$ cat src/rtl/sdram_request_port_if.sv
// rtl/sdram_request_port_if.sv - request, read-return and controller-side signals of the SDRAM client port
interface sdram_request_port_if;
    logic        Req_Valid;
    logic        Req_Ready;
    logic        Req_WE;
    logic [24:0] Req_Addr;
    logic [15:0] Req_Wdata;
    logic        Rd_Valid;
    logic [15:0] Rd_Data;
    logic        Busy;
    logic [24:0] Mem_Addr;
    logic [15:0] Mem_Din;
    logic        Mem_WE;
    logic        Mem_Focus;
    logic        Mem_R;
    logic [15:0] Mem_Dout;

    modport slave (
        input  Req_Valid, Req_WE, Req_Addr, Req_Wdata, Mem_R, Mem_Dout,
        output Req_Ready, Rd_Valid, Rd_Data, Busy, Mem_Addr, Mem_Din, Mem_WE, Mem_Focus
    );

    modport master (
        output Req_Valid, Req_WE, Req_Addr, Req_Wdata, Mem_R, Mem_Dout,
        input  Req_Ready, Rd_Valid, Rd_Data, Busy, Mem_Addr, Mem_Din, Mem_WE, Mem_Focus
    );
endinterface

$ cat src/rtl/sdram_request_port.sv
// rtl/sdram_request_port.sv - FIFO-buffered request port presenting one request at a time to sdram_controller
module sdram_request_port #(
    parameter int FIFO_DEPTH   = 4,
    parameter int READ_LATENCY = 3,
    parameter int FOCUS_LIMIT  = 64
) (
    input  logic               Clk,
    input  logic               Reset_n,
    sdram_request_port_if.slave bus
);
    localparam int PW = $clog2(FIFO_DEPTH);
    localparam int CW = $clog2(FIFO_DEPTH + 1);
    localparam int FW = $clog2(FOCUS_LIMIT + 1);

    typedef enum logic [1:0] {IDLE, ISSUE, DRAIN} state_t;

    logic [41:0]             fifo_mem [FIFO_DEPTH];
    logic [PW-1:0]           wr_ptr, rd_ptr, rd_ptr_nxt;
    logic [CW-1:0]           count, count_nxt;
    logic [41:0]             next_head;
    logic                    pres_we;
    logic [24:0]             pres_addr;
    logic [15:0]             pres_din;
    logic                    bubble;
    logic [READ_LATENCY-1:0] rd_pipe;
    logic [FW-1:0]           focus_cnt;
    logic                    head_valid, pipe_empty, push, fire, read_fire;
    state_t                  state;

    assign head_valid    = (count != '0);
    assign pipe_empty    = (rd_pipe == '0);
    assign bus.Req_Ready = (count != CW'(FIFO_DEPTH));
    assign push          = bus.Req_Valid & bus.Req_Ready;

    // A write waits for the read pipe to drain so DQ is never driven while read data returns.
    assign fire      = head_valid & ~bubble & bus.Mem_R & (~pres_we | pipe_empty);
    assign read_fire = fire & ~pres_we;

    assign bus.Mem_WE    = head_valid & pres_we & pipe_empty & ~bubble;
    assign bus.Mem_Focus = head_valid & (focus_cnt < FW'(FOCUS_LIMIT));
    assign bus.Mem_Addr  = pres_addr;
    assign bus.Mem_Din   = pres_din;

    assign count_nxt  = count + CW'(push) - CW'(fire);
    assign rd_ptr_nxt = rd_ptr + PW'(fire);

    // The slot becoming the head may be the one written on this same edge.
    assign next_head = (push && (wr_ptr == rd_ptr_nxt)) ?
                       {bus.Req_WE, bus.Req_Addr, bus.Req_Wdata} : fifo_mem[rd_ptr_nxt];

    always_ff @(posedge Clk) begin
        if (push) fifo_mem[wr_ptr] <= {bus.Req_WE, bus.Req_Addr, bus.Req_Wdata};
    end

    always_ff @(posedge Clk or negedge Reset_n) begin
        if (!Reset_n) begin
            wr_ptr       <= '0;
            rd_ptr       <= '0;
            count        <= '0;
            bubble       <= 1'b0;
            pres_we      <= 1'b0;
            pres_addr    <= '0;
            pres_din     <= '0;
            rd_pipe      <= '0;
            focus_cnt    <= '0;
            bus.Rd_Valid <= 1'b0;
            bus.Rd_Data  <= '0;
        end else begin
            wr_ptr <= wr_ptr + PW'(push);
            rd_ptr <= rd_ptr_nxt;
            count  <= count_nxt;
            bubble <= fire;
            // An empty FIFO leaves the last address presented so the open row is kept.
            if (count_nxt != '0) begin
                pres_we   <= next_head[41];
                pres_addr <= next_head[40:16];
                pres_din  <= next_head[41] ? next_head[15:0] : 16'h0000;
            end
            rd_pipe      <= (rd_pipe << 1) | READ_LATENCY'(read_fire);
            bus.Rd_Valid <= rd_pipe[READ_LATENCY-1];
            if (rd_pipe[READ_LATENCY-1]) bus.Rd_Data <= bus.Mem_Dout;
            // Focus low with R low means the controller left RW mode, i.e. took its refresh.
            if (!head_valid || (!bus.Mem_Focus && !bus.Mem_R))
                focus_cnt <= '0;
            else if (bus.Mem_Focus)
                focus_cnt <= focus_cnt + FW'(1);
        end
    end

    always_comb begin
        state = IDLE;
        if (head_valid)       state = ISSUE;
        else if (!pipe_empty) state = DRAIN;
    end

    assign bus.Busy = (state != IDLE);
endmodule
$ cat src/flat_wrapper.sv
// flat-port wrapper written by rule: the top's interface ports become plain ports
module sdram_request_port_flat 
#(
    parameter int FIFO_DEPTH   = 4,
    parameter int READ_LATENCY = 3,
    parameter int FOCUS_LIMIT  = 64
)
  (Clk, Reset_n, bus_Req_Valid, bus_Req_WE, bus_Req_Addr, bus_Req_Wdata, bus_Mem_R, bus_Mem_Dout, bus_Req_Ready, bus_Rd_Valid, bus_Rd_Data, bus_Busy, bus_Mem_Addr, bus_Mem_Din, bus_Mem_WE, bus_Mem_Focus);
  sdram_request_port_if bus_i ();
  input  logic Clk;
  input  logic Reset_n;
  input wire logic [$bits(bus_i.Req_Valid)-1:0] bus_Req_Valid;
  input wire logic [$bits(bus_i.Req_WE)-1:0] bus_Req_WE;
  input wire logic [$bits(bus_i.Req_Addr)-1:0] bus_Req_Addr;
  input wire logic [$bits(bus_i.Req_Wdata)-1:0] bus_Req_Wdata;
  input wire logic [$bits(bus_i.Mem_R)-1:0] bus_Mem_R;
  input wire logic [$bits(bus_i.Mem_Dout)-1:0] bus_Mem_Dout;
  output wire logic [$bits(bus_i.Req_Ready)-1:0] bus_Req_Ready;
  output wire logic [$bits(bus_i.Rd_Valid)-1:0] bus_Rd_Valid;
  output wire logic [$bits(bus_i.Rd_Data)-1:0] bus_Rd_Data;
  output wire logic [$bits(bus_i.Busy)-1:0] bus_Busy;
  output wire logic [$bits(bus_i.Mem_Addr)-1:0] bus_Mem_Addr;
  output wire logic [$bits(bus_i.Mem_Din)-1:0] bus_Mem_Din;
  output wire logic [$bits(bus_i.Mem_WE)-1:0] bus_Mem_WE;
  output wire logic [$bits(bus_i.Mem_Focus)-1:0] bus_Mem_Focus;
  assign bus_i.Req_Valid = bus_Req_Valid;
  assign bus_i.Req_WE = bus_Req_WE;
  assign bus_i.Req_Addr = bus_Req_Addr;
  assign bus_i.Req_Wdata = bus_Req_Wdata;
  assign bus_i.Mem_R = bus_Mem_R;
  assign bus_i.Mem_Dout = bus_Mem_Dout;
  assign bus_Req_Ready = bus_i.Req_Ready;
  assign bus_Rd_Valid = bus_i.Rd_Valid;
  assign bus_Rd_Data = bus_i.Rd_Data;
  assign bus_Busy = bus_i.Busy;
  assign bus_Mem_Addr = bus_i.Mem_Addr;
  assign bus_Mem_Din = bus_i.Mem_Din;
  assign bus_Mem_WE = bus_i.Mem_WE;
  assign bus_Mem_Focus = bus_i.Mem_Focus;
  sdram_request_port #(.FIFO_DEPTH(FIFO_DEPTH), .READ_LATENCY(READ_LATENCY), .FOCUS_LIMIT(FOCUS_LIMIT)) u_core (.Clk(Clk), .Reset_n(Reset_n), .bus(bus_i));
endmodule
$ cat config.mk
export PLATFORM = asap7
export DESIGN_NAME = sdram_request_port_flat
export DESIGN_NICKNAME = d
export VERILOG_FILES = /design/src/rtl/sdram_request_port_if.sv /design/src/rtl/sdram_request_port.sv /design/src/flat_wrapper.sv
export SDC_FILE = /design/constraint.sdc
export NUM_CORES = 1
export LEC_CHECK = 0
export ABC_CLOCK_PERIOD_IN_PS = 1105
export BUFFER_PORTS_ARGS = -buffer_cell BUFx2_ASAP7_75t_R
export CAP_MARGIN = 20
export CORE_UTILIZATION = 32
export CORNER = TC
export CTS_CLUSTER_SIZE = 28
export DETAILED_ROUTE_END_ITERATION = 8
export PLACE_DENSITY = 0.52
export SYNTH_ARGS = -nofsm -noshare
export SYNTH_HDL_FRONTEND = slang
export SYNTH_SLANG_ARGS = --single-unit
$ cat constraint.sdc
# times in ps, capacitances in fF
create_clock -name Clk -period 1105 [get_ports Clk]
set_input_delay 110.5 -clock Clk [delete_from_list [all_inputs] [get_ports Clk]]
set_output_delay 110.5 -clock Clk [all_outputs]
set_load 0.5 [all_outputs]
==> qor.yml, run 1 <==
avgViaCountPerCell: 6.85
layout-drive-gt1-share_pct: 26.9
rows: 83
whs_ps: 45.6
synth_area_per_cell_sq_um: 0.136
grt_use_m2_pct: 16.6
use_m4_pct: 1.69
finalCriticalPeriod_ps: 621
ys_warn_count: 1
root_buffer: "BUFx8"
cp_cell_sequence: "AO31x2, AND3x1, XNOR2x2, INVx3, NAND2x1, AO221x1, AND4x2, AO32x2"
busiest_layer: "M2"
clk_latency_ps: 87
cp-start-kind: "flop"
slowest_stage: "DFFASRHQNx1"
synthFlopType: "DFFHQNx1"
synth-seq-cells: 245
worst_clock_skew_ps: 8.90
finalWeightedCongestion: 0.534
tightest_slew_ps: 221
cts_resized: 0
r2r_end: "u_core.bus.Mem_Din[12]$_DFFE_PN0P_"
yosysUniqueCellTypes: 33
fin_area_sq_um: 180
htreeDepth: 1
cts_sinks: 245
fmax_mhz: 1610
whs_path_depth: 2
place_area_sq_um: 173
max-slew-margin-rel_pct: 30.8
cts-hold-fix-buffers: 0
antenna_cells: 0
setup_violations: 0
core_area_sq_um: 503
tritoncts: "done"
wl_per_cell_um: 2.20
status: "completed"
hp-class: "input pin to flop"
netlist_area_sq_um: 162
dp.final_hpwl_um: 1960
drt_iter0_markers: 212
area_growth_pct: 10.9
cts_made_buffers: 16
vias: 10347
worstHoldStart: "bus_Mem_Dout[1]"
postCtsSetupBuffers: 0
critPathKind: "flop to flop"
worstReg2RegStart: "u_core.rd_pipe[2]$_DFF_PN0_"
grt-ovfl-total: 0
r2r_slack_ps: 484
slew_violations: 0
hold_viol_final: 0
min_to: "u_core.bus.Rd_Data[1]$_DFFE_PN0P_"
drv_cap: 0
crit_path_max_incr_delay_ps: 111
worstSetupEndpointType: "flop"
yosysSeqAreaShare_pct: 48.3
grt_usage_pct: 6.62
start_util_pct: 32.2
dieWidth_um: 24.5
fin_tns_setup_ps: 0
syn_inst: 1194
routed_wl_um: 3320
nNetsFinal: 1397
fillers: 2391
required_ps: 1169
grt_max_degree: 85
gr-usage-m3_pct: 12.8
dieArea_sq_um: 600
grt_pass1_vias: 9474
die_h_um: 24.5
dr.pass1.iters: 3
synthArstFlopShare_pct: 31.4
io-pin-count: 124
port_buffers: 123
rsz0062_at_grt: "no"
cts.clk_slew.worst_paths_ps: 15
rr_worst_depth: 8
drc: 0
grt_pass1_wl_um: 5100
critPathArrivalTime_ps: 685
detail-route-antenna-nets: 0
clk_path_buf_depth: 3
period_share_pct: 56.2
crit_fanout: 44
area by class of cell:
cell class | instances | area (sq um) | area share, %
clock buffer | 23 | 5.47 | 3.04
clock inverter | 5 | 0.714 | 0.398
inverter | 105 | 4.64 | 2.58
multi-input combinational | 758 | 72.6 | 40.4
sequential | 245 | 78.2 | 43.5
tap | 166 | 4.84 | 2.70
tie | 77 | 3.37 | 1.88
timing repair buffer | 131 | 9.78 | 5.45
cell usage after synthesis, drive strengths merged (25+ instances only):
library cell | number | area [sq um]
AND2 | 100 | 8.75
OAI22 | 25 | 3.65
BUF | 85 | 6.43
OAI21 | 27 | 3.15
OR3 | 48 | 4.20
DFFHQN | 168 | 49.0
NOR2 | 171 | 15.0
AO21 | 213 | 18.6
OA211 | 58 | 6.77
NAND2 | 45 | 3.94
INV | 105 | 4.64
DFFASRHQN | 77 | 29.2
worst max-delay path by stage:
stage / cells after the start / endpoint / from / slack [ps]
global placement: 8 / u_core.bus.Mem_Din[8]$_DFFE_PN0P_ / bus_Mem_R / 480
global route: 8 / u_core.bus.Mem_Din[8]$_DFFE_PN0P_ / u_core.rd_pipe[2]$_DFF_PN0_ / 448
detailed placement: 9 / u_core.bus.Mem_Din[12]$_DFFE_PN0P_ / bus_Mem_R / 481
floorplan: 12 / u_core.bus.Mem_Din[10]$_DFFE_PN0P_ / bus_Mem_R / 651
finish: 8 / u_core.bus.Mem_Din[12]$_DFFE_PN0P_ / u_core.rd_pipe[2]$_DFF_PN0_ / 484
CTS: 8 / u_core.bus.Mem_Din[8]$_DFFE_PN0P_ / u_core.rd_pipe[2]$_DFF_PN0_ / 482
stage by stage:
stage | utilization [%] | cells | setup WS [ps]
floorplan | - | 1270 | 651
global placement | 34.4 | 1482 | 480
detailed placement | 34.4 | 1482 | 481
CTS | 35.7 | 1510 | 482
global route | 35.7 | 1510 | 448
finish | 35.7 | 1510 | 484
sequential cells by signal (all words and copies together) (netlist names):
| name | flops |
|---|---|
| u_core.bus.Mem_Din | 16 |
| u_core.pres_we | 1 |
| u_core.fifo_mem | 168 |
| u_core.bus.Rd_Data | 16 |
| u_core.bus.Mem_Addr | 25 |
| u_core.rd_pipe | 3 |
| u_core.wr_ptr | 2 |
| u_core.count | 3 |
| u_core.bubble | 1 |
| u_core.rd_ptr | 2 |
| u_core.bus.Rd_Valid | 1 |
| u_core.focus_cnt | 7 |
logic make-up (layout without fill, tap and decap cells):
kind of cell,count (synthesis),in the layout,synth area share [%]
other,1,77,0.0270
XOR/XNOR,11,11,1.09
buffers and inverters,190,264,6.84
flip-flops,245,245,48.3
adder cells (fa/ha/maj),1,1,0.126
AO/OA/AOI/OAI,349,349,22.0
AND/OR/NAND/NOR,397,397,21.6
routing by layer:
metal | wire, um | part of all wire [%]
M4 | 214 | 6.5
M6 | 0 | 0
M2 | 1510 | 46
M7 | 0 | 0
M3 | 1500 | 45
M5 | 90 | 2.7
worst max-delay path: cells and delay by family (launching register included):
family / cells / cell delay [ps]
simple gates: 3 / 137
compound gates: 3 / 123
flops: 1 / 111
xor+xnor: 1 / 102
buf+inv: 1 / 100
cells in the final DEF (no fill, tap or decap), types with 6 or more instances in the layout:
master	n
DFFASRHQNx1	77
OAI22x1	25
OAI21x1	27
XNOR2x2	7
BUFx2	126
AND3x1	9
INVx1	103
NOR2x1	171
AND2x2	100
AO21x1	213
DFFHQNx1	168
OR3x1	48
AO32x2	9
BUFx16f	13
TIEHIx1	77
OR2x2	17
NAND2x1	45
BUFx3	6
OA211x2	58
AO32x1	8
Power of run 1 is not shown: default switching activity piles up to over one toggle a cycle in this logic, so the estimate is an artifact.
==> run 2, diff against run 1 <==
ABC_CLOCK_PERIOD_IN_PS = 610   (was 1105)
clock period = 610 ps   (was 1105 ps; I/O delays follow)
==> qor.yml, run 2 (synthesis gave the netlist of run 1 again) <==
m2Wirelength_um: 1500  # -0.93%
grt_usage_pct: 6.63  # +0.013 points
io-pin-count: 124  # unchanged
required_ps: 668  # -501 ps
dp.final_hpwl_um: 2050  # +4.4%
critPathKind: "flop to flop"
core_area_sq_um: 503  # unchanged
hold_viol_final: 0  # unchanged
routed_wl_um: 3310  # about the same
dr.pass1.iters: 4  # +1
critPathMostFrequentCell: "XNOR2x2"
wl_per_cell_um: 2.13  # -3.0%
rows: 83  # unchanged
finalWeightedCongestion: 0.548  # +2.6%
grt-ovfl-total: 0  # unchanged
die_h_um: 24.5  # unchanged
cts.clk_slew.worst_paths_ps: 16  # about the same
vias: 10546  # +1.9%
area_growth_pct: 13.4
cts_made_buffers: 16  # unchanged
grt_max_degree: 75  # -12%
cts_sinks: 245  # unchanged
postCtsSetupBuffers: 0  # unchanged
rsz0062_at_grt: "no"
crit_fanout: 50  # +14%
detail-route-antenna-nets: 0  # unchanged
drv_cap: 0  # unchanged
drc: 0  # unchanged
cts_resized: 0  # unchanged
worstSetupEndpointType: "flop"
grt_pass1_vias: 9582  # +1.1%
finalCriticalPeriod_ps: 496  # -125 ps
start_util_pct: 32.2  # unchanged
max-slew-margin-rel_pct: 31.5  # +0.64 points
mostFrequentLayoutCells: "213 x AO21x1, 171 x NOR2x1, 168 x DFFHQNx1, 161 x BUFx2, 103 x INVx1"
cp-start-kind: "flop"
clk_path_buf_depth: 3  # unchanged
antenna_cells: 0  # unchanged
htreeDepth: 1  # unchanged
dieWidth_um: 24.5  # unchanged
fmax_mhz: 2020  # +25%
fin_tns_setup_ps: 0  # unchanged
drt_iter0_markers: 282  # +33%
dieArea_sq_um: 600  # unchanged
tightest_slew_ps: 219  # -2.06 ps
largest_register_ffs: 168  # unchanged
critPathArrivalTime_ps: 554  # -131 ps
root_buffer: "BUFx8"
layout_commonest_cell: "AO21x1"
layout-drive-gt1-share_pct: 29.3  # +2.4 points
nNetsFinal: 1444  # +3.4%
hp-class: "input pin to flop"
wl_m3_um: 1520  # +1.4%
slew_violations: 0  # unchanged
m4_length_um: 216  # +0.93%
status: "completed"
max_flop_register: "u_core.fifo_mem"
tritoncts: "done"
crit_path_max_incr_delay_ps: 84  # -27 ps
port_buffers: 123  # unchanged
avgViaCountPerCell: 6.78  # -1.1%
period_share_pct: 81.3  # +25 points
cp_cell_sequence: "NAND3x1, AND3x1, NAND2x1, FAx1, XNOR2x2, XNOR2x2, OR3x1, BUFx6f, OAI21x1, OAI22x1"
clk_latency_ps: 87  # about the same
worst_clock_skew_ps: 9.31  # +0.405 ps
setup_violations: 0  # unchanged
slowest_stage: "DFFASRHQNx1"
grt_pass1_wl_um: 5110  # +0.14%
## run 2: cell count changes in the layout (fill, tap and decap cells not counted)
cell	before	now
BUFx2	126	161
BUFx3	6	12
BUFx4	0	1
BUFx4f	3	2
BUFx5	0	1
BUFx6f	2	5
CKINVDCx9p33	0	1
INVx2	2	1
INVx3	2	4
INVx4	1	0
## run 2: path summary, 6_finish.rpt
check | start | end | slack, ps | depth (start not counted)
setup / recovery | u_core.count[1]$_DFF_PN0_ | u_core.bus.Mem_Addr[2]$_DFFE_PN0P_ | 114 | 10
hold / removal | bus_Req_Addr[21] | u_core.fifo_mem[1][37]$_DFFE_PP_ | 4 | 2
setup reg to reg | u_core.count[1]$_DFF_PN0_ | u_core.bus.Mem_Addr[2]$_DFFE_PN0P_ | 114 | 10
hold reg to reg | u_core.bus.Mem_Addr[15]$_DFFE_PN0P_ | u_core.bus.Mem_Addr[15]$_DFFE_PN0P_ | 57 | 1
max in group asynchronous | Reset_n | u_core.bus.Mem_Din[6]$_DFFE_PN0P_ | 450 | 2
min in group asynchronous | Reset_n | u_core.focus_cnt[0]$_DFFE_PN0P_ | 15 | 1
## run 2: area by class of cell
type	count	area, sq um
Fill cell	2387	320
Sequential cell	245	78.2
Multi-Input combinational cell	758	72.6
Timing Repair Buffer	178	13.5
Clock buffer	21	5.35
Tap cell	166	4.84
Inverter	105	4.64
Tie cell	77	3.37
Clock inverter	6	1.12
## run 2: per-stage QoR
step	cell area [sq um]	setup slack, ps	hold slack (ps)	utilization [%]	cells
final	184	114	4.25	36.5	1556
after CTS	183	114	0.0138	36.4	1548
after detailed placement	174	117	56.8	34.6	1491
after global routing	184	92.3	0.118	36.5	1556
after floorplan	165	161	39.8	-	1270
after global placement	174	119	57.3	34.6	1491
## run 2: timing repair
action,in CTS,in global routing
hold buffers,30,8
endpoints found under the hold margin,64,20
endpoints found under the setup margin,0,0
## run 2: worst max-delay path, delay by kind of cell (launching register included)
family          cells  cell delay, ps
compound gates      2              51
xor+xnor            2              75
fa+ha+maj           1              29
buf+inv             1              55
flops               1              84
simple gates        4             148
## run 2: layer usage
layer	part of all wire, %	GRT usage [%]
M4	6.5	1.66
M7	0	0
M2	45	16.5
M6	0	0
M5	2.4	1.17
M3	46	13.0
Power of run 2 is left out for the same reason.
==> run 3, diff against run 2 <==
ABC_CLOCK_PERIOD_IN_PS = 460   (was 610)
clock period = 460 ps   (was 610 ps; I/O delays follow)
==> qor.yml, run 3 (synthesis gave the netlist of run 1 again) <==
layout_commonest_cell: "AO21x1"
cp-start-kind: "flop"
antenna_cells: 0  # unchanged
rows: 83  # unchanged
grt_max_degree: 85  # +13%
fin_area_sq_um: 188  # +2.2%
wl_per_cell_um: 2.13  # about the same
hp-class: "input pin to flop"
required_ps: 521  # -147 ps
fmax_mhz: 2280  # +13%
grt_pass1_wl_um: 5280  # +3.2%
setup_violations: 0  # unchanged
drt_iter0_markers: 211  # -25%
largest_register_ffs: 168  # unchanged
final_util_pct: 37.3  # +0.80 points
mostFrequentLayoutCells: "213 x AO21x1, 200 x BUFx2, 171 x NOR2x1, 168 x DFFHQNx1, 102 x INVx1"
max_flop_register: "u_core.fifo_mem"
tritoncts: "done"
vias: 10824  # +2.6%
detail-route-antenna-nets: 0  # unchanged
routed_wl_um: 3410  # +3.0%
dieArea_sq_um: 600  # unchanged
finalCriticalPeriod_ps: 438  # -57.6 ps
rsz0062_at_grt: "no"
die_h_um: 24.5  # unchanged
port_buffers: 123  # unchanged
fillers: 2418  # +1.3%
critPathArrivalTime_ps: 499  # -55 ps
area_growth_pct: 15.9
layout-drive-gt1-share_pct: 31.7  # +2.4 points
cts_made_buffers: 16  # unchanged
critPathKind: "flop to flop"
dp.final_hpwl_um: 2050  # about the same
fin_tns_setup_ps: 0  # unchanged
slew_violations: 0  # unchanged
drc: 0  # unchanged
finalWeightedCongestion: 0.531  # -3.1%
dieWidth_um: 24.5  # unchanged
multi_input_area_sq_um: 72.6  # unchanged
cts.clk_slew.worst_paths_ps: 17  # about the same
status: "completed"
nNetsFinal: 1491  # +3.3%
hold_viol_final: 0  # unchanged
clk_latency_ps: 85  # -2 ps
crit_fanout: 7  # -86%
io-pin-count: 124  # unchanged
root_buffer: "BUFx8"
dr.pass1.iters: 4  # unchanged
core_area_sq_um: 503  # unchanged
htreeDepth: 1  # unchanged
drv_cap: 0  # unchanged
tightest_slew_ps: 185  # -34.6 ps
grt_usage_pct: 6.84  # +0.21 points
place_area_sq_um: 175  # +0.54%
grt-ovfl-total: 0  # unchanged
whs_ps: 6.40  # +2.15 ps
clk_path_buf_depth: 3  # unchanged
grt_pass1_vias: 9804  # +2.3%
worstSetupEndpointType: "flop"
avgViaCountPerCell: 6.75  # -0.44%
start_util_pct: 32.2  # unchanged
cts_sinks: 245  # unchanged
seq_area_sq_um: 78.2  # unchanged
max-slew-margin-rel_pct: 42.3  # +11 points
period_share_pct: 95.3  # +14 points
worst_clock_skew_ps: 8.96  # -0.348 ps
run 3: cell types whose count changed in the layout (fill, tap and decap cells not counted), sizes merged:
cell	previous run	this run
BUF	199	249
CKINVDC	2	0
run 3: path summary, 6_finish.rpt:
| kind | from | endpoint | slack [ps] | cells after the start |
|---|---|---|---|---|
| setup / recovery | u_core.count[0]$_DFF_PN0_ | u_core.bus.Mem_Din[7]$_DFFE_PN0P_ | 22 | 11 |
| hold / removal | bus_Req_Addr[24] | u_core.fifo_mem[3][40]$_DFFE_PP_ | 6 | 3 |
| setup reg to reg | u_core.count[0]$_DFF_PN0_ | u_core.bus.Mem_Din[7]$_DFFE_PN0P_ | 22 | 11 |
| hold reg to reg | u_core.bus.Mem_Addr[21]$_DFFE_PN0P_ | u_core.bus.Mem_Addr[21]$_DFFE_PN0P_ | 57 | 1 |
| max in group asynchronous | Reset_n | u_core.bus.Mem_Addr[8]$_DFFE_PN0P_ | 325 | 3 |
| min in group asynchronous | Reset_n | u_core.bus.Mem_Addr[17]$_DFFE_PN0P_ | 11 | 2 |
run 3: per-layer routing:
layer / track usage [%] / vias to the layer above / wire length, um
M4: 1.54 / 63 / 209
M2: 17.2 / 6089 / 1570
M1: - / 4329 / -
M5: 1.13 / 0 / 70
M7: 0 / - / 0
M3: 13.5 / 343 / 1570
M6: 0 / 0 / 0
run 3: final cells by class:
| class | count | share of cell area, % |
|---|---|---|
| flip-flops and latches | 245 | 41.7 |
| multi-input cells | 758 | 38.7 |
| repair buffers | 225 | 9.35 |
| clock buffers | 24 | 3.24 |
| well taps | 166 | 2.58 |
| inverters | 105 | 2.48 |
| tie cells | 77 | 1.80 |
| clock inverters | 4 | 0.194 |
run 3: through the flow:
stage | instances | worst slack [ps]
after floorplan | 1270 | 11.3
after global placement | 1497 | 6.67
after detailed placement | 1497 | 2.79
after CTS | 1603 | 12.1
after global routing | 1604 | 4.39
final | 1604 | 21.8
run 3: worst max-delay path, cell delays in order (launching register included):
cell and delay (ps):
DFFASRHQNx1 74, INVx2 19, OR3x1 40, AND2x2 30, AND3x1 21, FAx1 24
XNOR2x2 42, XNOR2x2 32, OR3x1 30, AND4x2 43, BUFx3 26, AO32x2 30
run 3: what timing repair did:
action	CTS	global route
endpoints found under the hold margin	229	0
resized for setup	0	1
setup buffers	2	1
pin swaps	1	0
hold buffers	76	0
endpoints found under the setup margin	9	14
Power of run 3 is left out for the same reason.
